`src/rtl/kyber_encode_pkg.sv`:
```
// Shared constants, state type and helpers for the sequential ByteEncode_d engine.
package kyber_encode_pkg;

    localparam int unsigned N_COEF = 256;
    localparam int unsigned D_MAX  = 12;
    localparam int unsigned ACC_W  = 20;

    typedef enum logic [1:0] {IDLE, RUN, DONE} enc_state_t;

    // 256 coefficients of d bits each pack into exactly 32*d bytes.
    function automatic logic [10:0] bytes_per_poly(input logic [3:0] d);
        return {2'b00, d, 5'b00000};
    endfunction

endpackage

```
`src/rtl/encode_ctrl_if.sv`:
```
// Command, coefficient-input and byte-output handshake bundle of the encoder.
interface encode_ctrl_if;

    logic        start;
    logic [3:0]  d;
    logic [2:0]  npoly;
    logic        in_valid;
    logic [15:0] in_coef;
    logic        in_ready;
    logic        out_valid;
    logic [7:0]  out_byte;
    logic        out_last;
    logic        out_ready;
    logic        busy;
    logic        done;
    logic        err;

    modport master (
        output start, d, npoly, in_valid, in_coef, out_ready,
        input  in_ready, out_valid, out_byte, out_last, busy, done, err
    );

    modport slave (
        input  start, d, npoly, in_valid, in_coef, out_ready,
        output in_ready, out_valid, out_byte, out_last, busy, done, err
    );

endinterface

```
`src/rtl/encode_packer.sv`:
```
// LSB-first bit accumulator: appends d masked coefficient bits, drains whole bytes.
module encode_packer
    import kyber_encode_pkg::*;
(
    input  logic             clk,
    input  logic             rst,
    input  logic             clear_i,
    input  logic [3:0]       d_i,
    input  logic             accept_i,
    input  logic [D_MAX-1:0] coef_i,
    input  logic             emit_i,
    output logic [4:0]       acc_bits_o,
    output logic [7:0]       byte_o
);

    logic [ACC_W-1:0] acc_q, acc_d;
    logic [4:0]       acc_bits_q, acc_bits_d;
    logic [D_MAX-1:0] mask;
    logic [ACC_W-1:0] coef_shifted;

    // Accept only happens with fewer than 8 pending bits, so the shift never exceeds 7.
    always_comb begin
        mask         = D_MAX'((32'd1 << d_i) - 32'd1);
        coef_shifted = ACC_W'(coef_i & mask) << acc_bits_q;
    end

    always_comb begin
        acc_d      = acc_q;
        acc_bits_d = acc_bits_q;
        if (clear_i) begin
            acc_d      = '0;
            acc_bits_d = '0;
        end else if (accept_i) begin
            acc_d      = acc_q | coef_shifted;
            acc_bits_d = acc_bits_q + {1'b0, d_i};
        end else if (emit_i) begin
            acc_d      = acc_q >> 8;
            acc_bits_d = acc_bits_q - 5'd8;
        end
    end

    always_ff @(posedge clk) begin
        if (rst) begin
            acc_q      <= '0;
            acc_bits_q <= '0;
        end else begin
            acc_q      <= acc_d;
            acc_bits_q <= acc_bits_d;
        end
    end

    assign acc_bits_o = acc_bits_q;
    assign byte_o     = acc_q[7:0];

endmodule

```
`src/rtl/encode_ctrl.sv`:
```
// ByteEncode_d scheduler: command legality, FSM, coefficient/byte counters and handshakes.
module encode_ctrl
    import kyber_encode_pkg::*;
#(
    parameter int unsigned N_POLY_MAX = 4
) (
    input  logic          clk,
    input  logic          rst,
    encode_ctrl_if.slave  bus
);

    enc_state_t  state_q, state_d;
    logic [3:0]  d_q, d_d;
    logic [2:0]  npoly_q, npoly_d;
    logic [10:0] coef_cnt_q, coef_cnt_d;
    logic [10:0] byte_cnt_q, byte_cnt_d;
    logic [10:0] last_at_q, last_at_d;
    logic        err_q, err_d;

    logic [4:0]  acc_bits;
    logic [7:0]  acc_byte;
    logic [10:0] coef_total;
    logic        start_legal;
    logic        clear;
    logic        in_ready;
    logic        out_valid;
    logic        out_last;
    logic        accept;
    logic        emit;
    logic        unused_coef_hi;

    assign unused_coef_hi = ^bus.in_coef[15:D_MAX];

    assign start_legal = (bus.d != 4'd0) && (32'(bus.d) <= D_MAX) &&
                         (bus.npoly != 3'd0) && (32'(bus.npoly) <= N_POLY_MAX);

    assign coef_total = 11'(32'(npoly_q) * N_COEF);

    // acc_bits < 8 and acc_bits >= 8 never hold together, so accept and emit are exclusive.
    assign in_ready  = (state_q == RUN) && (acc_bits < 5'd8) && (coef_cnt_q < coef_total);
    assign out_valid = (state_q == RUN) && (acc_bits >= 5'd8);
    assign out_last  = out_valid && (byte_cnt_q == last_at_q);
    assign accept    = in_ready && bus.in_valid;
    assign emit      = out_valid && bus.out_ready;

    always_comb begin
        state_d    = state_q;
        d_d        = d_q;
        npoly_d    = npoly_q;
        coef_cnt_d = coef_cnt_q;
        byte_cnt_d = byte_cnt_q;
        last_at_d  = last_at_q;
        err_d      = 1'b0;
        clear      = 1'b0;

        case (state_q)
            IDLE: begin
                if (bus.start) begin
                    if (start_legal) begin
                        d_d        = bus.d;
                        npoly_d    = bus.npoly;
                        coef_cnt_d = '0;
                        byte_cnt_d = '0;
                        last_at_d  = bytes_per_poly(bus.d) - 11'd1;
                        clear      = 1'b1;
                        state_d    = RUN;
                    end else begin
                        err_d = 1'b1;
                    end
                end
            end
            RUN: begin
                if (accept) begin
                    coef_cnt_d = coef_cnt_q + 11'd1;
                end
                if (emit) begin
                    byte_cnt_d = byte_cnt_q + 11'd1;
                    if (out_last) begin
                        last_at_d = last_at_q + bytes_per_poly(d_q);
                    end
                end
                // Every polynomial is a whole number of bytes, so nothing is left to flush.
                if ((coef_cnt_q == coef_total) && (acc_bits == 5'd0)) begin
                    state_d = DONE;
                end
            end
            DONE: begin
                state_d = IDLE;
            end
            default: begin
                state_d = IDLE;
            end
        endcase
    end

    always_ff @(posedge clk) begin
        if (rst) begin
            state_q    <= IDLE;
            d_q        <= '0;
            npoly_q    <= '0;
            coef_cnt_q <= '0;
            byte_cnt_q <= '0;
            last_at_q  <= '0;
            err_q      <= 1'b0;
        end else begin
            state_q    <= state_d;
            d_q        <= d_d;
            npoly_q    <= npoly_d;
            coef_cnt_q <= coef_cnt_d;
            byte_cnt_q <= byte_cnt_d;
            last_at_q  <= last_at_d;
            err_q      <= err_d;
        end
    end

    encode_packer u_packer (
        .clk        (clk),
        .rst        (rst),
        .clear_i    (clear),
        .d_i        (d_q),
        .accept_i   (accept),
        .coef_i     (bus.in_coef[D_MAX-1:0]),
        .emit_i     (emit),
        .acc_bits_o (acc_bits),
        .byte_o     (acc_byte)
    );

    assign bus.in_ready  = in_ready;
    assign bus.out_valid = out_valid;
    assign bus.out_byte  = acc_byte;
    assign bus.out_last  = out_last;
    assign bus.busy      = (state_q == RUN) || (state_q == DONE);
    assign bus.done      = (state_q == DONE);
    assign bus.err       = err_q;

endmodule

```
`src/flat_wrapper.sv`:
```
// flat-port wrapper written by rule: the top's interface ports become plain ports
module encode_ctrl_flat import kyber_encode_pkg::*;
#(
    parameter int unsigned N_POLY_MAX = 4
)
  (clk, rst, bus_start, bus_d, bus_npoly, bus_in_valid, bus_in_coef, bus_out_ready, bus_in_ready, bus_out_valid, bus_out_byte, bus_out_last, bus_busy, bus_done, bus_err);
  encode_ctrl_if bus_i ();
  input  logic clk;
  input  logic rst;
  input wire logic [$bits(bus_i.start)-1:0] bus_start;
  input wire logic [$bits(bus_i.d)-1:0] bus_d;
  input wire logic [$bits(bus_i.npoly)-1:0] bus_npoly;
  input wire logic [$bits(bus_i.in_valid)-1:0] bus_in_valid;
  input wire logic [$bits(bus_i.in_coef)-1:0] bus_in_coef;
  input wire logic [$bits(bus_i.out_ready)-1:0] bus_out_ready;
  output wire logic [$bits(bus_i.in_ready)-1:0] bus_in_ready;
  output wire logic [$bits(bus_i.out_valid)-1:0] bus_out_valid;
  output wire logic [$bits(bus_i.out_byte)-1:0] bus_out_byte;
  output wire logic [$bits(bus_i.out_last)-1:0] bus_out_last;
  output wire logic [$bits(bus_i.busy)-1:0] bus_busy;
  output wire logic [$bits(bus_i.done)-1:0] bus_done;
  output wire logic [$bits(bus_i.err)-1:0] bus_err;
  assign bus_i.start = bus_start;
  assign bus_i.d = bus_d;
  assign bus_i.npoly = bus_npoly;
  assign bus_i.in_valid = bus_in_valid;
  assign bus_i.in_coef = bus_in_coef;
  assign bus_i.out_ready = bus_out_ready;
  assign bus_in_ready = bus_i.in_ready;
  assign bus_out_valid = bus_i.out_valid;
  assign bus_out_byte = bus_i.out_byte;
  assign bus_out_last = bus_i.out_last;
  assign bus_busy = bus_i.busy;
  assign bus_done = bus_i.done;
  assign bus_err = bus_i.err;
  encode_ctrl #(.N_POLY_MAX(N_POLY_MAX)) u_core (.clk(clk), .rst(rst), .bus(bus_i));
endmodule
```
`config.mk`:
```
export PLATFORM = asap7
export DESIGN_NAME = encode_ctrl_flat
export DESIGN_NICKNAME = d
export VERILOG_FILES = /design/src/rtl/kyber_encode_pkg.sv /design/src/rtl/encode_ctrl_if.sv /design/src/rtl/encode_packer.sv /design/src/rtl/encode_ctrl.sv /design/src/flat_wrapper.sv
export SDC_FILE = /design/constraint.sdc
export NUM_CORES = 1
export LEC_CHECK = 0
export BUFFER_PORTS_ARGS = -buffer_cell BUFx2_ASAP7_75t_R
export CAP_MARGIN = 20
export CORE_UTILIZATION = 55
export CORNER = WC
export CTS_CLUSTER_SIZE = 10
export DETAILED_ROUTE_END_ITERATION = 10
export HOLD_SLACK_MARGIN = 12.0
export PLACE_DENSITY_LB_ADDON = 0.15
export SKIP_LAST_GASP = 1
export SLEW_MARGIN = 20
export SYNTH_ARGS = -nofsm -noshare
export SYNTH_HDL_FRONTEND = slang
export SYNTH_SLANG_ARGS = --single-unit
```
`constraint.sdc`:
```
# times in ps, capacitances in fF
create_clock -name clk -period 450 [get_ports clk]
set_input_delay 67.5 -clock clk [delete_from_list [all_inputs] [get_ports clk]]
set_output_delay 67.5 -clock clk [all_outputs]
set_load 1 [all_outputs]
```
==> results of run 1 <==
power by group through the flow:
stage               Sequential, uW  Combinational [uW]  Clock, uW
floorplan                      144                40.9          0
detailed placement             144                53.0          0
global route                   139                59.7       93.6
global placement               144                52.3          0
finish                         139                57.4       87.5
CTS                            139                54.4       88.5
cell families after synthesis:
| group | Yosys count | synth area share [%] |
|---|---|---|
| fa+ha+maj | 6 | 1.906 |
| compound gates | 148 | 27.40 |
| xor+xnor | 15 | 3.789 |
| simple gates | 179 | 26.43 |
| flops | 64 | 29.04 |
| buf+inv | 117 | 11.43 |
how the worst max path moves through the flow:
stage	from	endpoint	slack, ps	cells past startpoint
4_1_cts	u_core.last_at_q[6]	bus_out_last	-6	5
2_1_floorplan	u_core.d_q[1]	u_core.last_at_q[10]	-57	11
3_3_place_gp	u_core.last_at_q[5]	u_core.last_at_q[10]	-11	11
5_1_grt	u_core.d_q[1]	u_core.last_at_q[8]	-23	10
6_report	u_core.d_q[1]	u_core.u_packer.acc_q[15]	-17	8
3_5_place_dp	u_core.last_at_q[6]	u_core.last_at_q[10]	-16	11
sequential cells by signal (all words and copies together), names as in the netlist:
register	cells
u_core.bus.err	1
u_core.coef_cnt_q	11
u_core.npoly_q	3
u_core.byte_cnt_q	11
u_core.u_packer.acc_bits_o	5
u_core.u_packer.acc_q	20
u_core.last_at_q	7
u_core.d_q	4
u_core.state_q	2
area by class of cell:
class	count	area [um2]
Clock buffer	14	1.458
Fill cell	612	40.20
Inverter	57	2.639
Multi-Input combinational cell	348	38.61
Sequential cell	64	18.68
Tap cell	78	2.274
Timing Repair Buffer	115	9.302
synthesized netlist by cell type (4+ instances only):
cell	number
XNOR2x2	8
AO221x1	6
AO32x1	8
BUFx3	9
AND5x1	5
OA211x2	28
OR5x1	9
NOR2x1	16
OAI22x1	4
AND4x1	8
AO21x1	32
NOR3x1	4
INVx1	53
OR3x1	22
NAND2x1	32
DFFHQNx1	64
OR2x2	7
AO222x2	4
BUFx2	47
AOI21x1	12
AOI211x1	4
AO22x1	9
OAI21x1	12
XOR2x2	5
OR4x1	11
OA21x2	18
FAx1	6
AND2x2	23
AND3x1	36
cell usage in the layout, fill, tap and decap left out, types with 5 or more instances in the layout:
cell type and count:
BUFx4 9, INVx1 51, AND2x2 22, BUFx6f 8, OAI21x1 12, AND4x1 8, DFFHQNx1 63, AND3x1 34
NOR2x1 15, FAx1 6, AO22x1 9, OR3x1 22, OA211x2 28, AO221x1 6, NAND2x1 32, OA21x2 18
AND5x1 5, XNOR2x2 8, OR2x2 7, OR5x1 9, AO21x1 32, AO32x1 8, XOR2x2 5, BUFx3 10
OR4x1 11, BUFx2 99, AOI21x1 12
what timing repair did:
item | in CTS | in global routing
gates cloned | 0 | 2
endpoints found under the setup margin | 13 | 17
endpoints found under the hold margin | 4 | 1
setup buffers | 6 | 9
hold buffers | 4 | 1
gates resized for setup | 9 | 10
pin swaps | 5 | 9
metrics by stage:
step	instances	utilization (%)	hold WS (ps)	TNS, ps	setup slack (ps)
detailed placement	640	61.01	81.86	-85.52	-16.50
CTS	664	63.17	14.95	-26.03	-6.489
global route	676	64.48	13.09	-234.5	-23.29
global placement	640	61.01	80.31	-38.00	-10.90
finish	676	64.48	18.81	-74.06	-16.87
floorplan	529	-	78.17	-190.2	-57.34
metal layers:
metal	vias to the layer above	routed length [um]	global-route usage, %
M7	-	0	0
M6	0	0	0
M5	0	29	2.859
M4	28	132	2.186
M3	351	674	20.02
M2	2767	529	24.37
M1	1983	-	-
==> flow_metrics.tcl, run 1 <==
set metrics [dict create \
    critPathKind "flip-flop to flip-flop" \
    yosysTopAreaCellShare_pct 29.04 \
    finalWorstSetupSlack_ps -16.87 \
    clock-sinks 64 \
    hold-path-cell-count 2 \
    fp-row-count 39 \
    max-vdd-ir-drop_mv 2.229 \
    place_area_um2 69.04 \
    intPower_uw 207.1 \
    rsz0062_at_grt "yes" \
    cts_tree "done" \
    die_y_um 12.81 \
    yosysUniqueCellTypes 46 \
    setup_violations 10 \
    path_delay_family "compound AO/OA/AOI/OAI gates" \
    dieArea_um2 164.1 \
    power.total_uw 283.6 \
    drt-initial-drc-count 138 \
    synthCells 529 \
    cts_made_buffers 9 \
    maxCapViolCount 0 \
    stdcell_area_um2 72.96 \
    ios 42 \
    hold_viol_final 0 \
    reg2regPathDepth 8 \
    period_needed_ps 466.9 \
    cp_num_buf_inv 2 \
    leakage_uw 1.031 \
    synth.avg_cell_area_um2 0.1215 \
    synth-async-reset-ratio_pct 0 \
    path_clk_slew_ps 31 \
    violations "negative setup slack" \
    swShare_pct 26.63 \
    grt_usage_pct 10.15 \
    synth.area.top_cells "DFFHQNx1 (29%), BUFx2 (5.3%), OA211x2 (5.1%)" \
    ys_seq_elements 64 \
    reg2reg_to "u_core.u_packer.acc_q[15]" \
    nets 629 \
    synthesis.nets 563 \
    wl_per_cell_um 2.019 \
    crit_fanout 5 \
    r2r_start "u_core.d_q[1]" \
    coreArea_um2 113.2 \
    vias 5129 \
    path_cells "BUFx3 -> BUFx6f -> AND4x1 -> NOR2x1 -> AO222x2 -> AND2x2 -> OA211x2 -> OA211x2" \
    synthFlopType "DFFHQNx1" \
    skew_ps 5.874 \
    clock.fmax_ghz 2.142 \
    grt_pass1_vias 4601 \
    pwr_density_cell_mw_per_mm2 3887 \
    post_drt_via_cell_ratio 7.587 \
    cp_common_cell "OA211x2" \
    hold_path_end "u_core.d_q[2]" \
    drive_gt1_share_pct 40.64 \
    slew_headroom_pct 61.45 \
    combPwrFrac_pct 20.3 \
    clock_path_buffers 2 \
    wl_mm 1.365 \
    critPathLaunchType "flip-flop" \
    gp_congestion 0.5605 \
    ant_nets 0 \
    tightest_slew_ps 123.3 \
    r2r_setup_slack_ps -17 \
    hold_path_class "input pin to flip-flop" \
    cp_data_arrival_time_ps 551 \
    drt_first_pass_iters 4 \
    yosysSeqAreaShare_pct 29.04 \
    hp-start "bus_d[2]" \
    yosysWarnings 1 \
    worstSkewPairLatency_ps 90 \
    drv_slew 0 \
    power_frac_seq_pct 48.9 \
    h-tree-depth 3 \
    root_buffer "BUFx4" \
    p_switching_uw 75.53 \
    die_w_um 12.81 \
    slowest_delay_ps 100 \
    drc 0 \
    status "complete, but fails checks" \
    portBuffers 37 \
    clkPwrFrac_pct 30.8 \
    grt_pass1_wl_mm 2.158 \
    grt.overflow.total 0 \
    end_kind "flip-flop" \
    syn_area_um2 64.27 \
    grt_max_degree 28 \
    syn_to_final_growth_pct 13.52 \
    dpl.hpwl_mm 1.021 \
    n_antenna_cell 0 \
    slowest_stage "DFFHQNx1" \
    worstPathRequired_ps 534 \
    initial_core_util_pct 56.80 \
    synth.largest_area_cell "DFFHQNx1" \
    finalCritPeriodShare_pct 103.7 \
]
No activity file was read; power rests on OpenSTA's default activity.
==> run 2, diff against run 1 <==
--- a/config.mk
+++ b/config.mk
@@ -9,6 +9,7 @@
 export CAP_MARGIN = 20
 export CORE_UTILIZATION = 55
 export CORNER = WC
+export CTS_BUF_LIST = BUFx16f_ASAP7_75t_R
 export CTS_CLUSTER_SIZE = 10
 export DETAILED_ROUTE_END_ITERATION = 10
 export HOLD_SLACK_MARGIN = 12.0
@@ -18,3 +19,4 @@
 export SYNTH_ARGS = -nofsm -noshare
 export SYNTH_HDL_FRONTEND = slang
 export SYNTH_SLANG_ARGS = --single-unit
+export TNS_END_PERCENT = 20
==> flow_metrics.tcl, run 2 (same netlist as run 1, synthesis figures left out) <==
set metrics [dict create \
    critPathKind "flip-flop to flip-flop" \
    m4WireLength_um 135 \
    n_antenna_cell 0 \
    cp_num_buf_inv 3 \
    drt-initial-drc-count 124 \
    leakage_uw 1.011 \
    crit_fanout 3 \
    die_w_um 12.81 \
    drv_slew 0 \
    ant_nets 0 \
    swShare_pct 24.82 \
    initial_core_util_pct 56.80 \
    slowest_stage "DFFHQNx1" \
    drc 0 \
    grtUsagem3_pct 19.60 \
    end_kind "flip-flop" \
    cts_tree "done" \
    p_switching_uw 90.40 \
    regMostFlops "u_core.u_packer.acc_q" \
    hold_path_class "input pin to flip-flop" \
    ios 42 \
    vias 5035 \
    post_drt_via_cell_ratio 7.617 \
    clock.fmax_ghz 2.176 \
    stdcell_area_um2 72.65 \
    hold_path_end "u_core.npoly_q[0]" \
    reg_top3 "u_core.u_packer.acc_q x20, u_core.byte_cnt_q x11, u_core.coef_cnt_q x11" \
    nets 612 \
    final_cells 661 \
    finalCritPeriodShare_pct 102.1 \
    power_frac_seq_pct 38.6 \
    ctsHoldBuffers 0 \
    violations "negative setup slack" \
    clock_path_buffers 2 \
    h-tree-depth 3 \
    layout_common_cells "BUFx2 (90), DFFHQNx1 (64), INVx1 (54), AND3x1 (36)" \
    drt_first_pass_iters 4 \
    grt.overflow.total 0 \
    setup_tns_ps -12.80 \
    path_clk_slew_ps 14 \
    m3_length_um 643 \
    critPathLaunchType "flip-flop" \
    tightest_slew_ps 122.4 \
    finish.utilization_pct 64.21 \
    intPower_uw 272.9 \
    place_ws_ps -15.40 \
    place_area_um2 69.21 \
    skew_ps 5.112 \
    portBuffers 37 \
    grt_usage_pct 10.10 \
    worstPathRequired_ps 494 \
    maxCapViolCount 0 \
    grt_pass1_wl_mm 2.143 \
    largest_reg_flops 20 \
    grt_pass1_vias 4587 \
    coreArea_um2 113.2 \
    cp_data_arrival_time_ps 503 \
    r2r_setup_slack_ps -10 \
    wl_per_cell_um 2.008 \
    layout.cells.most_common "BUFx2" \
    drive_gt1_share_pct 37.91 \
    combPwrFrac_pct 14.8 \
    dieArea_um2 164.1 \
    dpl.hpwl_mm 1.017 \
    gp_congestion 0.5749 \
    hold_viol_final 0 \
    period_needed_ps 459.5 \
    hold-path-cell-count 2 \
    slowest_delay_ps 83 \
    busiest_layer "M2" \
    slew_headroom_pct 61.74 \
    grt_max_degree 26 \
    wl_mm 1.327 \
    place_inst 644 \
    root_buffer "BUFx16f" \
    rsz0062_at_grt "yes" \
    reg2regPathDepth 11 \
    setup_violations 3 \
    m4_usage_pct 2.599 \
    clkPwrFrac_pct 46.7 \
    fp-row-count 39 \
    syn_to_final_growth_pct 13.04 \
    grtUsagem2_pct 24.43 \
    cp_common_cell "FAx1" \
    wirelength_m2_um 520 \
    max-vdd-ir-drop_mv 3.712 \
    path_delay_family "buffers and inverters" \
    r2r_start "u_core.d_q[0]" \
    die_y_um 12.81 \
    status "complete, but fails checks" \
    hp-start "bus_npoly[0]" \
    worstSkewPairLatency_ps 67 \
    cts_made_buffers 9 \
    clock-sinks 64 \
    pwr_density_cell_mw_per_mm2 5014 \
    path_cells "NOR2x1 -> FAx1 -> INVx1 -> FAx1 -> INVx1 -> FAx1 -> BUFx3 -> OAI21x1 -> AO21x1 -> AND5x1 -> AO21x1" \
    reg2reg_to "u_core.last_at_q[10]" \
    finalWorstSetupSlack_ps -9.530 \
]
[run 2: metal layers]
metal	part of all wire, %	vias up
M1	-	1950
M3	48	336
M4	10	37
M2	39	2710
M5	2.1	2
M6	0	0
M7	0	-
[run 2: worst reg2reg max path, stage by stage, from the launching register on]
cell,delay [ps]
DFFHQNx1,83
NOR2x1,31
FAx1,31
INVx1,27
FAx1,28
INVx1,26
FAx1,36
BUFx3,44
OAI21x1,18
AO21x1,28
AND5x1,61
AO21x1,26
[run 2: repair_timing]
action	4_1_cts	5_1_grt
endpoints found under the setup margin	9	16
gates resized for setup	0	4
pin swaps	0	5
setup buffers	1	1
[run 2: worst max-delay path by stage]
stage	slack (ps)	endpoint	cells past startpoint	from
2_1_floorplan	-60	u_core.last_at_q[10]	11	u_core.d_q[1]
3_3_place_gp	-10	u_core.last_at_q[10]	11	u_core.d_q[0]
3_5_place_dp	-15	u_core.last_at_q[10]	11	u_core.d_q[0]
4_1_cts	-14	u_core.last_at_q[10]	11	u_core.d_q[0]
5_1_grt	-22	u_core.last_at_q[10]	11	u_core.d_q[1]
6_report	-10	u_core.last_at_q[10]	11	u_core.d_q[0]
[run 2: power by group through the flow]
stage | clock, uW | combinational [uW] | sequential [uW]
2_1_floorplan | 0 | 40.6 | 144
3_3_place_gp | 0 | 52.5 | 144
3_5_place_dp | 0 | 53.0 | 144
4_1_cts | 171 | 53.3 | 141
5_1_grt | 175 | 56.3 | 141
6_report | 170 | 53.7 | 141
[run 2: cell type report]
cell class / instances / area, um2
inverters: 57 / 2.624
well taps: 78 / 2.274
repair buffers: 98 / 7.552
fillers: 612 / 40.50
clock inverters: 7 / 0.3937
flip-flops and latches: 64 / 18.66
clock buffers: 9 / 2.887
multi-input cells: 348 / 38.26
[run 2: stage by stage]
| step | total power (uW) | hold slack (ps) |
|---|---|---|
| after floorplan | 184.6 | 78.17 |
| after global placement | 196.2 | 80.59 |
| after detailed placement | 196.7 | 80.88 |
| after CTS | 364.9 | 36.43 |
| final | 364.3 | 36.93 |
| after global routing | 372.5 | 36.26 |
